`src/rtl/fb_arb_pkg.sv`:
```
// Shared defaults and read-tag encoding for the frame-buffer port arbiter.
package fb_arb_pkg;
  localparam int AW_DEF     = 17;
  localparam int DW_DEF     = 8;
  localparam int WDEPTH_DEF = 4;

  typedef enum logic [1:0] {
    TAG_NONE = 2'd0,
    TAG_R0   = 2'd1,
    TAG_R1   = 2'd2
  } rd_tag_e;
endpackage

```
`src/rtl/fb_wr_fifo.sv`:
```
// Capture write FIFO of {addr,data}; head entry is visible combinationally from storage.
module fb_wr_fifo
  import fb_arb_pkg::*;
#(
  parameter int AW    = AW_DEF,
  parameter int DW    = DW_DEF,
  parameter int DEPTH = WDEPTH_DEF,
  localparam int PW   = $clog2(DEPTH),
  localparam int CW   = PW + 1
) (
  input  logic          clk,
  input  logic          rst,
  input  logic          push,
  input  logic          pop,
  input  logic [AW-1:0] wr_addr,
  input  logic [DW-1:0] wr_data,
  output logic [AW-1:0] rd_addr,
  output logic [DW-1:0] rd_data,
  output logic          full,
  output logic          empty,
  output logic [CW-1:0] count
);
  logic [AW+DW-1:0] r_mem [DEPTH];
  logic [PW-1:0]    r_wp, r_rp;
  logic [CW-1:0]    r_cnt;

  // Storage carries no reset; only the pointers define what is live.
  always_ff @(posedge clk) begin
    if (push) r_mem[r_wp] <= {wr_addr, wr_data};
  end

  always_ff @(posedge clk) begin
    if (rst) begin
      r_wp  <= '0;
      r_rp  <= '0;
      r_cnt <= '0;
    end else begin
      if (push) r_wp <= r_wp + PW'(1);
      if (pop)  r_rp <= r_rp + PW'(1);
      case ({push, pop})
        2'b10:   r_cnt <= r_cnt + CW'(1);
        2'b01:   r_cnt <= r_cnt - CW'(1);
        default: r_cnt <= r_cnt;
      endcase
    end
  end

  assign {rd_addr, rd_data} = r_mem[r_rp];
  assign full  = (r_cnt == CW'(DEPTH));
  assign empty = (r_cnt == '0);
  assign count = r_cnt;
endmodule

```
`src/rtl/fb_port_arbiter.sv`:
```
// Single-port frame-buffer arbiter: buffered capture writes first, then two
// round-robin readers with a 2-edge tagged read return.
module fb_port_arbiter
  import fb_arb_pkg::*;
#(
  parameter int AW     = AW_DEF,
  parameter int DW     = DW_DEF,
  parameter int WDEPTH = WDEPTH_DEF
) (
  input  logic          clk,
  input  logic          rst,
  input  logic          wr_valid,
  input  logic [AW-1:0] wr_addr,
  input  logic [DW-1:0] wr_data,
  input  logic          r0_req,
  input  logic [AW-1:0] r0_addr,
  output logic          r0_ack,
  output logic          r0_valid,
  output logic [DW-1:0] r0_data,
  input  logic          r1_req,
  input  logic [AW-1:0] r1_addr,
  output logic          r1_ack,
  output logic          r1_valid,
  output logic [DW-1:0] r1_data,
  output logic [AW-1:0] ram_addr,
  output logic [DW-1:0] ram_din,
  output logic          ram_we,
  input  logic [DW-1:0] ram_dout,
  input  logic          ovf_clr,
  output logic          ovf
);
  localparam int CW = $clog2(WDEPTH) + 1;

  logic          w_full, w_empty, w_push, w_pop, w_drop, w_rd_slot, w_gnt1;
  logic [CW-1:0] w_cnt;
  logic [AW-1:0] w_head_addr;
  logic [DW-1:0] w_head_data;

  logic          r_rr, r_ack0, r_ack1, r_we, r_ovf;
  logic [AW-1:0] r_addr;
  logic [DW-1:0] r_din;
  rd_tag_e       r_tag_iss, r_tag_ret;

  // Any queued write owns the slot; a full FIFO only drops when it cannot pop.
  assign w_pop     = !w_empty;
  assign w_push    = wr_valid && (!w_full || w_pop);
  assign w_drop    = wr_valid && w_full && !w_pop;
  assign w_rd_slot = w_empty && (r0_req || r1_req);
  assign w_gnt1    = (r0_req && r1_req) ? r_rr : r1_req;

  fb_wr_fifo #(.AW(AW), .DW(DW), .DEPTH(WDEPTH)) u_wr_fifo (
    .clk     (clk),
    .rst     (rst),
    .push    (w_push),
    .pop     (w_pop),
    .wr_addr (wr_addr),
    .wr_data (wr_data),
    .rd_addr (w_head_addr),
    .rd_data (w_head_data),
    .full    (w_full),
    .empty   (w_empty),
    .count   (w_cnt)
  );

  always_ff @(posedge clk) begin
    if (rst) begin
      r_rr      <= 1'b0;
      r_ack0    <= 1'b0;
      r_ack1    <= 1'b0;
      r_we      <= 1'b0;
      r_addr    <= '0;
      r_din     <= '0;
      r_ovf     <= 1'b0;
      r_tag_iss <= TAG_NONE;
      r_tag_ret <= TAG_NONE;
    end else begin
      r_we   <= w_pop;
      r_ack0 <= w_rd_slot && !w_gnt1;
      r_ack1 <= w_rd_slot &&  w_gnt1;
      if (w_pop) begin
        r_addr <= w_head_addr;
        r_din  <= w_head_data;
      end else if (w_rd_slot) begin
        r_addr <= w_gnt1 ? r1_addr : r0_addr;
        r_rr   <= !w_gnt1;
      end
      r_tag_iss <= w_rd_slot ? (w_gnt1 ? TAG_R1 : TAG_R0) : TAG_NONE;
      r_tag_ret <= r_tag_iss;
      if (w_drop)       r_ovf <= 1'b1;
      else if (ovf_clr) r_ovf <= 1'b0;
    end
  end

  // FIFO occupancy flags must agree with its count.
  always_ff @(posedge clk) begin
    if (!rst) assert (w_empty == (w_cnt == '0) && !(w_full && w_empty));
  end

  assign ram_we   = r_we;
  assign ram_addr = r_addr;
  assign ram_din  = r_din;
  assign r0_ack   = r_ack0;
  assign r1_ack   = r_ack1;
  assign r0_valid = (r_tag_ret == TAG_R0);
  assign r1_valid = (r_tag_ret == TAG_R1);
  assign r0_data  = r0_valid ? ram_dout : '0;
  assign r1_data  = r1_valid ? ram_dout : '0;
  assign ovf      = r_ovf;
endmodule
```
`config.mk`:
```
export PLATFORM = asap7
export DESIGN_NAME = fb_port_arbiter
export DESIGN_NICKNAME = d
export VERILOG_FILES = /design/src/rtl/fb_arb_pkg.sv /design/src/rtl/fb_wr_fifo.sv /design/src/rtl/fb_port_arbiter.sv
export SDC_FILE = /design/constraint.sdc
export NUM_CORES = 1
export LEC_CHECK = 0
export BUFFER_PORTS_ARGS = -buffer_cell BUFx2_ASAP7_75t_R
export CORE_UTILIZATION = 46
export CORNER = BC
export DETAILED_ROUTE_END_ITERATION = 8
export GPL_TIMING_DRIVEN = 0
export PLACE_DENSITY = 0.71
export SLEW_MARGIN = 30
export SYNTH_ARGS = -nofsm -noshare
export SYNTH_HDL_FRONTEND = slang
export SYNTH_SLANG_ARGS = --single-unit
```
`constraint.sdc`:
```
# times in ps, capacitances in fF
create_clock -name clk -period 200 [get_ports clk]
set_clock_uncertainty 5 [all_clocks]
set_input_delay 30 -clock clk [delete_from_list [all_inputs] [get_ports clk]]
set_output_delay 30 -clock clk [all_outputs]
set_load 2 [all_outputs]
```
==> qor.csv, run 1 <==
metric,value,unit
cts_tree,done,
worst_pin_slew,50.9,ps
fin_crit,197,ps
grt_pass1_vias,6689,
worstPathMaxFanout,9,
slew_headroom,0.841,
synth_area_leaders,"DFFHQNx1 (44%), AO21x1 (8.0%), OA21x2 (7.6%), OA211x2 (6.8%), NAND2x1 (6.8%)",
m2Wirelength,853,µm
finalMaxSlewViolations,0,
grt_pass1_wl,3220,µm
root_buffer,BUFx4,
synth_area_leader_cell,DFFHQNx1,
grt_use_total,0.0963,
initial_utilization,0.469,
synth_warnings,1,
timing.final.crit_share,0.987,
rsz0062_at_grt,yes,
fill_cells,1100,
utilization,0.589,
clock_latency,62,ps
place_congestion,0.554,
clk_path_buf_depth,2,
ant_nets,0,
leakage,75.0,nW
hold_viol,0,
powerDensity,30500,mW/mm²
die_h,16.3,µm
drv_cap,0,
die-area,265,µm²
layout_common_cells,"BUFx2 (231), DFFHQNx1 (142), AO21x1 (86)",
io_pins,120,
dp.final_hpwl,1480,µm
num_vias,7187,
start_kind,flop,
overflow,0,
critical_path_arrival,162,ps
synthCells,744,
syn_area,93.9,µm²
area_growth,25.6,%
n_antenna_cell,0,
synth_nets,817,
ys_types,26,
wl_m3,968,µm
dr_wl_m4,217,µm
routedWlPerCell,1.94,µm
die_w,16.3,µm
wl,2090,µm
cts_made_buffers,17,
core,200,µm²
port_buffers,114,
cp.required,165,ps
h-tree-depth,4,
end_kind,output port,
drive_gt1_frac,0.466,
first_pass_iters,4,
status,"finished, final reports clean",
hp-class,input pin to flop,
drt_iter0_drc,117,
fp-row-count,52,
synth-seq-cells,142,
ir_drop,7930,µV
clkTransAtPathRegs,12,ps
finalPower,3.59,mW
viasPerCell,6.65,
netlist.area_leader.share,0.441,
final_net_count,1037,
fmax,5.06,GHz
grt_max_degree,17,
syn_area_per_cell,0.126,µm²
final_common_cell,BUFx2,
setup_viol,0,
yosysSeqAreaShare,0.441,
crit_type,flop to output port,
cts.sinks,142,
drc,0,
==> power by group <==
group          switching [mW]  leakage [nW]  internal (mW)
clock                   0.413          5.41          0.790
combinational           0.335          47.5          0.465
sequential              0.147          22.0           1.44
==> through the flow <==
stage	std cells	setup TNS, ps	area, µm²	hold WS, ps	setup slack [ps]
after CTS	1068	0	117	0.350	0.754
after global routing	1081	-71.2	118	0.579	-5.55
final	1081	0	118	1.96	2.55
after detailed placement	962	0	105	27.9	7.35
after floorplan	744	0	93.9	27.6	22.8
after global placement	962	0	105	27.7	7.98
==> flip-flops by register name, indices dropped and copies added, names as in the netlist, 2 cells and up, named ones only <==
register	flops
ram_din	8
r_tag_iss	2
u_wr_fifo.r_rp	2
u_wr_fifo.r_mem	100
u_wr_fifo.r_wp	2
ram_addr	17
r_tag_ret	2
u_wr_fifo.count	3
==> Yosys cell counts (all sizes together) <==
master  count
DFFHQN    142
INV        87
AO21       86
NAND2      73
OA21       70
NOR2       64
OA211      55
BUF        52
AND3       37
AND2       30
OR3        18
AO221       9
OAI21       6
OR2         6
AOI21       2
XNOR2       2
AO211       1
AOI211      1
NAND3       1
OR4         1
TIELO       1
==> final timing paths <==
check	start	endpoint	slack (ps)	cells after the start
max	r_tag_ret[1]$_SDFF_PP0_	r1_data[4]	3	4
min	r0_addr[0]	ram_addr[0]$_SDFFE_PP0P_	2	4
max reg2reg	u_wr_fifo.count[2]$_SDFFE_PP0P_	ram_addr[16]$_SDFFE_PP0P_	10	4
min reg2reg	r_tag_iss[0]$_SDFF_PP0_	r_tag_ret[0]$_SDFF_PP0_	25	1
==> repair_timing <==
| item | in CTS | in global routing |
|---|---|---|
| hold endpoints to repair | 114 | 11 |
| endpoints found under the setup margin | 18 | 18 |
| cloned | 0 | 1 |
| hold buffers | 74 | 11 |
| resized for setup | 8 | 13 |
| setup buffers | 0 | 1 |
==> cells by family (layout without fill, tap and decap cells) <==
group | count (synthesis) | in the layout | share of synthesized area
xor gates and xnor gates | 2 | 2 | 0.00342
and+or+nand+nor | 230 | 230 | 0.215
buffers and inverters | 139 | 372 | 0.0867
other | 1 | 1 | 0.000466
AOI/OAI and AO/OA | 230 | 230 | 0.253
DFF | 142 | 142 | 0.441
==> worst max-delay path, cell delays in order (launching register included) <==
cell and delay (ps):
DFFHQNx1 37, BUFx6f 18, INVx4 10, AND3x1 19, BUFx2 15
==> layer usage <==
layer | track usage | share of wire
M5 | 0.0252 | 0.026
M3 | 0.189 | 0.46
M7 | 0 | 0
M4 | 0.0310 | 0.10
M6 | 0 | 0
M2 | 0.224 | 0.41
==> final cells by class <==
| type | instances | area, µm² | area share |
|---|---|---|---|
| buffer | 52 | 4.43 | 0.0376 |
| clock buffer | 32 | 5.85 | 0.0496 |
| inverter | 87 | 3.97 | 0.0336 |
| multi-input combinational | 462 | 44.3 | 0.376 |
| sequential | 142 | 41.4 | 0.351 |
| tap | 104 | 3.03 | 0.0257 |
| tie | 1 | 0.0437 | 0.000371 |
| timing repair buffer | 201 | 14.9 | 0.126 |
Power figures use the tool's default switching activity.
==> run 2, diff against run 1 <==
Settings changed: CORE_MARGIN set to 1, GPL_TIMING_DRIVEN 0 to unset, PLACE_DENSITY 0.71 to 0.73.
Clock period 200 ps to 159 ps, I/O delays scaled along.
==> run 2 against run 1 <==
Net effect:
- the flow now finishes with violations (negative setup slack)
- via count grew 0.95%
- critical path depth shrank 1
- first-iteration DRC count increased by 9.4%
- setup slack lost 32 ps
- worst hold slack improved by 0.57 ps
==> qor.csv, run 2 (synthesis results as in run 1) <==
metric,value,unit,change
wl,2050,µm,was 2090 µm
clk_path_buf_depth,2,,unchanged
top_register,u_wr_fifo.r_mem,,unchanged
cp.required,130,ps,was 165 ps
ir_drop,12500,µV,was 7930 µV
hold-path-endpoint,ram_addr[6]$_SDFFE_PP0P_,,was ram_addr[0]$_SDFFE_PP0P_
final_common_cell,BUFx2,,unchanged
rsz0062_at_grt,yes,,unchanged
internal_power,3.53,mW,was 2.69 mW
clock_latency,62,ps,about the same
port_buffers,117,,was 114
crit_top_cell,BUFx3,,
dp.final_hpwl,1310,µm,was 1480 µm
n_antenna_cell,0,,unchanged
worstPathMaxFanout,9,,unchanged
drc,0,,unchanged
timing.final.crit_share,1.19,,
die_h,16.3,µm,unchanged
start_kind,flop,,unchanged
combPwrFrac,0.225,,was 0.223
fmax,5.30,GHz,
swShare,0.247,,was 0.249
clkTransAtPathRegs,12,ps,about the same
hold_slack,2.54,ps,was 1.96 ps
numPlacedInstances,957,,was 962
violations,negative setup slack,,
finalMaxSlewViolations,0,,unchanged
first_pass_iters,4,,unchanged
crit_type,flop to output port,,unchanged
drv_cap,0,,unchanged
area_growth,31.9,%,was 25.6%
fin_crit,189,ps,
final_net_count,1072,,was 1037
overflow,0,,unchanged
core,200,µm²,unchanged
root_buffer,BUFx4,,unchanged
grt_pass1_vias,6614,,was 6689
crit_chain,BUFx3 > AND3x1 > BUFx3,,was BUFx6f > INVx4 > AND3x1 > BUFx2
leakage,83.6,nW,was 75.0 nW
setup_viol,42,,was 0
num_vias,7255,,was 7187
cts_made_buffers,17,,unchanged
routedWlPerCell,1.83,µm,was 1.94 µm
critical_path_arrival,160,ps,was 162 ps
io_pins,120,,unchanged
p_sw,1.16,mW,was 0.895 mW
seqPwrFrac,0.426,,was 0.442
drive_gt1_frac,0.493,,was 0.466
grt_use_total,0.0919,,was 0.0963
worst_slack,-29.6,ps,was 2.55 ps
r2r-end,ram_addr[5]$_SDFFE_PP0P_,,was ram_addr[16]$_SDFFE_PP0P_
ant_nets,0,,unchanged
initial_utilization,0.469,,unchanged
slew_headroom,0.827,,was 0.841
worst_r2r_path_depth,6,,was 4
die_w,16.3,µm,unchanged
min_from,r0_addr[6],,was r0_addr[0]
dp_slack,-10.1,ps,was 7.35 ps
cp_slowest_cell,DFFHQNx1,,unchanged
layout_common_cells,"BUFx2 (213), DFFHQNx1 (139), AO21x1 (86)",,"was BUFx2 (231), DFFHQNx1 (142), AO21x1 (86)"
grt_pass1_wl,3140,µm,was 3220 µm
drt_iter0_drc,128,,was 117
powerDensity,37900,mW/mm²,was 30500 mW/mm²
finalNonFillerCells,1116,,was 1081
cp_top_family,flip-flops,,was buffers and inverters
die-area,265,µm²,unchanged
cts_tree,done,,unchanged
clkPwrFrac,0.349,,was 0.335
worst_pin_slew,55.5,ps,was 50.9 ps
end_kind,output port,,unchanged
status,"complete, but fails checks",,"was finished, final reports clean"
cts.sinks,142,,unchanged
hold_viol,0,,unchanged
viasPerCell,6.50,,was 6.65
h-tree-depth,4,,unchanged
utilization,0.619,,was 0.589
critPathMaxStageDelay,42,ps,was 37 ps
r2r_setup_slack,-8,ps,was 10 ps
grt_max_degree,25,,was 17
hp-class,input pin to flop,,unchanged
place_congestion,0.567,,was 0.554
worstHoldPathCells,4,,unchanged
largest_reg_flops,100,,unchanged
fp-row-count,52,,unchanged
worst-path-buf-inv,2,,was 3
-- run 2: layout make-up --
cell class / instances / area [µm²]
inverters: 87 / 3.97
fillers: 992 / 76.3
tie cells: 1 / 0.0437
well taps: 104 / 3.03
flip-flops and latches: 142 / 41.5
clock inverters: 4 / 0.292
clock buffers: 28 / 6.11
repair buffers: 288 / 24.5
multi-input cells: 462 / 44.4
-- run 2: routing by layer --
metal | track usage | up-vias | routed length (µm)
M1 | - | 2975 | -
M2 | 0.219 | 3809 | 821
M3 | 0.174 | 398 | 942
M4 | 0.0277 | 73 | 222
M5 | 0.0284 | 0 | 59
M6 | 0 | 0 | 0
M7 | 0 | - | 0
-- run 2: worst register-to-register path: stages, from the launching register on --
cell	delay (ps)
DFFHQNx2	45
BUFx6f	20
BUFx12f	20
NAND2x1	9
OA211x2	25
OA21x2	20
OR3x1	20
-- run 2: repair_timing --
| action | 4_1_cts | 5_1_grt |
|---|---|---|
| setup endpoints to repair | 43 | 79 |
| setup buffers | 3 | 1 |
| resized for setup | 52 | 14 |
| gates cloned | 8 | 2 |
| pin swaps | 12 | 12 |
| hold endpoints to repair | 121 | 4 |
| hold buffers | 107 | 6 |
-- run 2: per-stage QoR --
step           cell area [µm²]  power (mW)  setup TNS, ps
6_report                   124        4.70           -567
3_3_place_gp               106        2.97           -183
5_1_grt                    124        4.81           -750
2_1_floorplan             94.2        2.82           -145
3_5_place_dp               106        2.98           -211
4_1_cts                    123        4.69           -553
-- run 2: how the worst max path moves through the flow --
stage                     slack [ps]                       startpoint  cells past startpoint                   endpoint
after global placement            -9                             flop                      4    ram_din[0]$_SDFFE_PP0N_
after CTS                        -29          r_tag_ret[1]$_SDFF_PP0_                      3                 r0_data[6]
after detailed placement         -10                             flop                      5   ram_addr[4]$_SDFFE_PP0P_
after global routing             -36          r_tag_ret[0]$_SDFF_PP0_                      3                 r1_data[0]
after floorplan                  -18  u_wr_fifo.count[2]$_SDFFE_PP0P_                      6  ram_addr[13]$_SDFFE_PP0P_
final                            -30          r_tag_ret[0]$_SDFF_PP0_                      3                 r1_data[0]
-- run 2: power groups by stage --
| stage | Sequential, mW | Clock (mW) | Combinational [mW] |
|---|---|---|---|
| 2_1_floorplan | 2.02 | 0 | 0.802 |
| 3_3_place_gp | 2.04 | 0 | 0.939 |
| 3_5_place_dp | 2.04 | 0 | 0.948 |
| 4_1_cts | 2.00 | 1.65 | 1.04 |
| 5_1_grt | 2.01 | 1.69 | 1.11 |
| 6_report | 2.00 | 1.64 | 1.06 |
==> run 3, diff against run 2 <==
Settings changed: SYNTH_HIERARCHICAL set to 1, SYNTH_MINIMUM_KEEP_SIZE set to 0.
==> run 3 against run 2 <==
Net effect:
- critical path depth grew 5
- area after synthesis grew 4.2%
- wire length grew 11%
- die area grew 3.7%
- clock power grew 3%
- maximum frequency shrank 6.4%
- global-route usage grew 0.68 points
- register-to-register slack lost 35 ps
- highest routed layer unchanged
- the run still ends with negative setup slack unresolved
- total power grew 88%
- cell area grew 12%
- setup slack lost 13 ps
==> qor.csv, run 3 <==
metric,value,unit,change
status,"complete, but fails checks",,unchanged
violations,negative setup slack,,unchanged
final.setup.tns,-5295,ps,was -567 ps
crit_start,u_wr_fifo/count[2]$_SDFFE_PP0P_,,was r_tag_ret[0]$_SDFF_PP0_
clkTransAtPathRegs,12,ps,about the same
syn_area_per_cell,0.124,µm²,was 0.126 µm²
synthCells,786,,was 744
numPlacedInstances,1012,,was 957
synth_warnings,33,,was 1
netlist.area_leader.share,0.426,,was 0.441
root_buffer,BUFx4,,unchanged
crit_top_cell,INVx1,,was BUFx3
finalNonFillerCells,1221,,was 1116
critical_path_arrival,249,ps,was 160 ps
die_h,16.6,µm,was 16.3 µm
ys.flop_type,DFFHQNx1,,unchanged
clock_latency,63,ps,was 62 ps
drc,0,,unchanged
drv_cap,0,,unchanged
crit_chain,INVx1 > AND3x1 > INVx1 > OA21x2 > AND3x4 > BUFx12f > NOR2x2 > AO21x1,,was BUFx3 > AND3x1 > BUFx3
syn_area,97.8,µm²,was 93.9 µm²
grt_pass1_vias,7237,,was 6614
cts.sinks,143,,was 142
routedWlPerCell,1.86,µm,was 1.83 µm
synth-seq-cells,143,,was 142
hold-path-endpoint,r0_ack$_SDFF_PP0_,,was ram_addr[6]$_SDFFE_PP0P_
cp_slowest_cell,DFFHQNx1,,unchanged
final_common_cell,BUFx2,,unchanged
hold_viol,0,,unchanged
r2r-end,u_wr_fifo/r_mem[1][0]$_DFFE_PP_,,was ram_addr[5]$_SDFFE_PP0P_
viasPerCell,6.46,,was 6.50
end_kind,flop,,was output port
utilization,0.667,,was 0.619
post-synth-top-count-cell,AO21x1,,was DFFHQNx1
crit_type,flop to flop,,was flop to output port
critPathMaxStageDelay,42,ps,about the same
hold_slack,3.76,ps,was 2.54 ps
layout_common_cells,"BUFx2 (236), AO21x1 (160), DFFHQNx1 (139)",,"was BUFx2 (213), DFFHQNx1 (139), AO21x1 (86)"
initial_utilization,0.470,,was 0.469
grt_pass1_wl,3570,µm,was 3140 µm
worst_pin_slew,56.3,ps,was 55.5 ps
fin_crit,201,ps,was 189 ps
synth.top_cells.by_count,"AO21x1 (160), DFFHQNx1 (143), NOR2x1 (128)",,"was DFFHQNx1 (142), AO21x1 (86), INVx1 (84)"
top_register,u_wr_fifo/r_mem,,was u_wr_fifo.r_mem
ant_nets,0,,unchanged
yosysSeqAreaShare,0.426,,was 0.441
start_kind,flop,,unchanged
drt_iter0_drc,125,,was 128
die_w,16.6,µm,was 16.3 µm
fp-row-count,53,,was 52
hp-class,input pin to flop,,unchanged
fmax,4.97,GHz,was 5.30 GHz
worstHoldPathCells,4,,unchanged
worst_slack,-42.4,ps,was -29.6 ps
setup_viol,151,,was 42
timing.final.crit_share,1.27,,was 1.19
n_antenna_cell,0,,unchanged
leakage,93.9,nW,was 83.6 nW
worst_r2r_path_depth,8,,was 6
ir_drop,16600,µV,was 12500 µV
largest_reg_flops,100,,unchanged
cts_tree,done,,unchanged
worstPathMaxFanout,12,,was 9
slew_headroom,0.824,,was 0.827
min_from,r1_req,,was r0_addr[6]
synth_area_leaders,"DFFHQNx1 (43%), AO21x1 (14%), NOR2x1 (11%), AND3x1 (5.1%), INVx1 (4.1%)",,"was DFFHQNx1 (44%), AO21x1 (8.0%), OA21x2 (7.6%), OA211x2 (6.8%), NAND2x1 (6.8%)"
port_buffers,119,,was 117
r2r_setup_slack,-42,ps,was -8 ps
wl,2280,µm,was 2050 µm
cts_made_buffers,17,,unchanged
rsz0062_at_grt,yes,,unchanged
fin_area,139,µm²,was 124 µm²
place_congestion,0.531,,was 0.567
drive_gt1_frac,0.516,,was 0.493
ys_types,28,,was 26
grt_use_total,0.0987,,was 0.0919
dpl_cell_area,114,µm²,was 106 µm²
powerDensity,63800,mW/mm²,was 37900 mW/mm²
die-area,275,µm²,was 265 µm²
first_pass_iters,4,,unchanged
num_vias,7893,,was 7255
async_reset_ff_frac,0,,unchanged
synth_area_leader_cell,DFFHQNx1,,unchanged
overflow,0,,unchanged
area_growth,41.7,%,was 31.9%
io_pins,120,,unchanged
grt_max_degree,30,,was 25
finalMaxSlewViolations,0,,unchanged
synth_nets,859,,was 817
cp.required,207,ps,was 130 ps
dp.final_hpwl,1380,µm,was 1310 µm
h-tree-depth,4,,unchanged
core,208,µm²,was 200 µm²
clk_path_buf_depth,2,,unchanged
final_net_count,1175,,was 1072
r2r_start,u_wr_fifo/count[2]$_SDFFE_PP0P_,,
==> run 3: cell types whose count changed after synthesis, moves of 12 or more <==
| cell | change |
|---|---|
| AO21x1 | +74 |
| AO21x2 | +25 |
| AO22x2 | +17 |
| OA211x2 | -21 |
| NAND2x1 | -47 |
| AND2x2 | -22 |
| OR3x1 | -16 |
| BUFx2 | -12 |
| NOR2x1 | +64 |
| OA21x2 | -62 |
| AND3x1 | +21 |
==> run 3: cell type report <==
class | instances | area (µm²)
Clock buffer | 26 | 6.01
Clock inverter | 6 | 0.569
Fill cell | 955 | 69.3
Inverter | 96 | 4.46
Multi-Input combinational cell | 493 | 50.8
Sequential cell | 143 | 41.8
Tap cell | 106 | 3.09
Timing Repair Buffer | 350 | 31.8
Timing Repair inverter | 1 | 0.0583
==> run 3: cell families (layout without fill, tap and decap cells) <==
logic type,Yosys count,in the layout,synth area share
DFF,143,143,0.426
AOI/OAI and AO/OA,246,247,0.246
xor gates and xnor gates,4,4,0.00656
and+or+nand+nor,242,242,0.223
buffers and inverters,151,479,0.0977
==> run 3: how the worst max path moves through the flow <==
stage / to / slack, ps / cells past startpoint
after global routing: u_wr_fifo/r_wp[1]$_SDFFE_PP0P_ / -47 / 8
final: u_wr_fifo/r_mem[1][0]$_DFFE_PP_ / -42 / 8
after global placement: u_wr_fifo/count[1]$_SDFFE_PP0P_ / -41 / 9
after CTS: u_wr_fifo/count[1]$_SDFFE_PP0P_ / -39 / 9
after floorplan: u_wr_fifo/r_mem[3][0]$_DFFE_PP_ / -64 / 10
after detailed placement: u_wr_fifo/count[1]$_SDFFE_PP0P_ / -47 / 9
==> run 3: critical path, delay by kind of cell (launching register included) <==
family / cells / cell delay (ps)
flip-flops: 1 / 42
AND/OR/NAND/NOR: 3 / 60
AO/OA/AOI/OAI: 2 / 38
buffers and inverters: 3 / 40
==> run 3: what timing repair did <==
action,CTS,global route
hold endpoints to repair,127,1
cloned,12,6
pin swaps,26,14
hold buffers,137,1
setup endpoints to repair,155,157
gates resized for setup,77,37
setup buffers,14,9
==> run 3: stage by stage <==
stage	power, mW	setup slack (ps)
detailed placement	6.46	-46.7
floorplan	6.01	-64.3
CTS	8.58	-38.9
finish	8.85	-42.4
global route	9.10	-47.0
global placement	6.42	-40.8
==> run 3: power breakdown <==
group	leakage, nW	switching (mW)	internal, mW
registers	22.4	0.549	2.51
logic	65.2	1.69	2.41
clock network	6.29	0.586	1.10
total	93.9	2.83	6.02
==> run 3: layer usage <==
metal	GRT usage	wire, µm	vias to the layer above
M7	0	0	-
M6	0	0	0
M4	0.0283	253	39
M5	0.0233	42	0
M2	0.239	901	4159
M1	-	-	3227
M3	0.191	1080	468
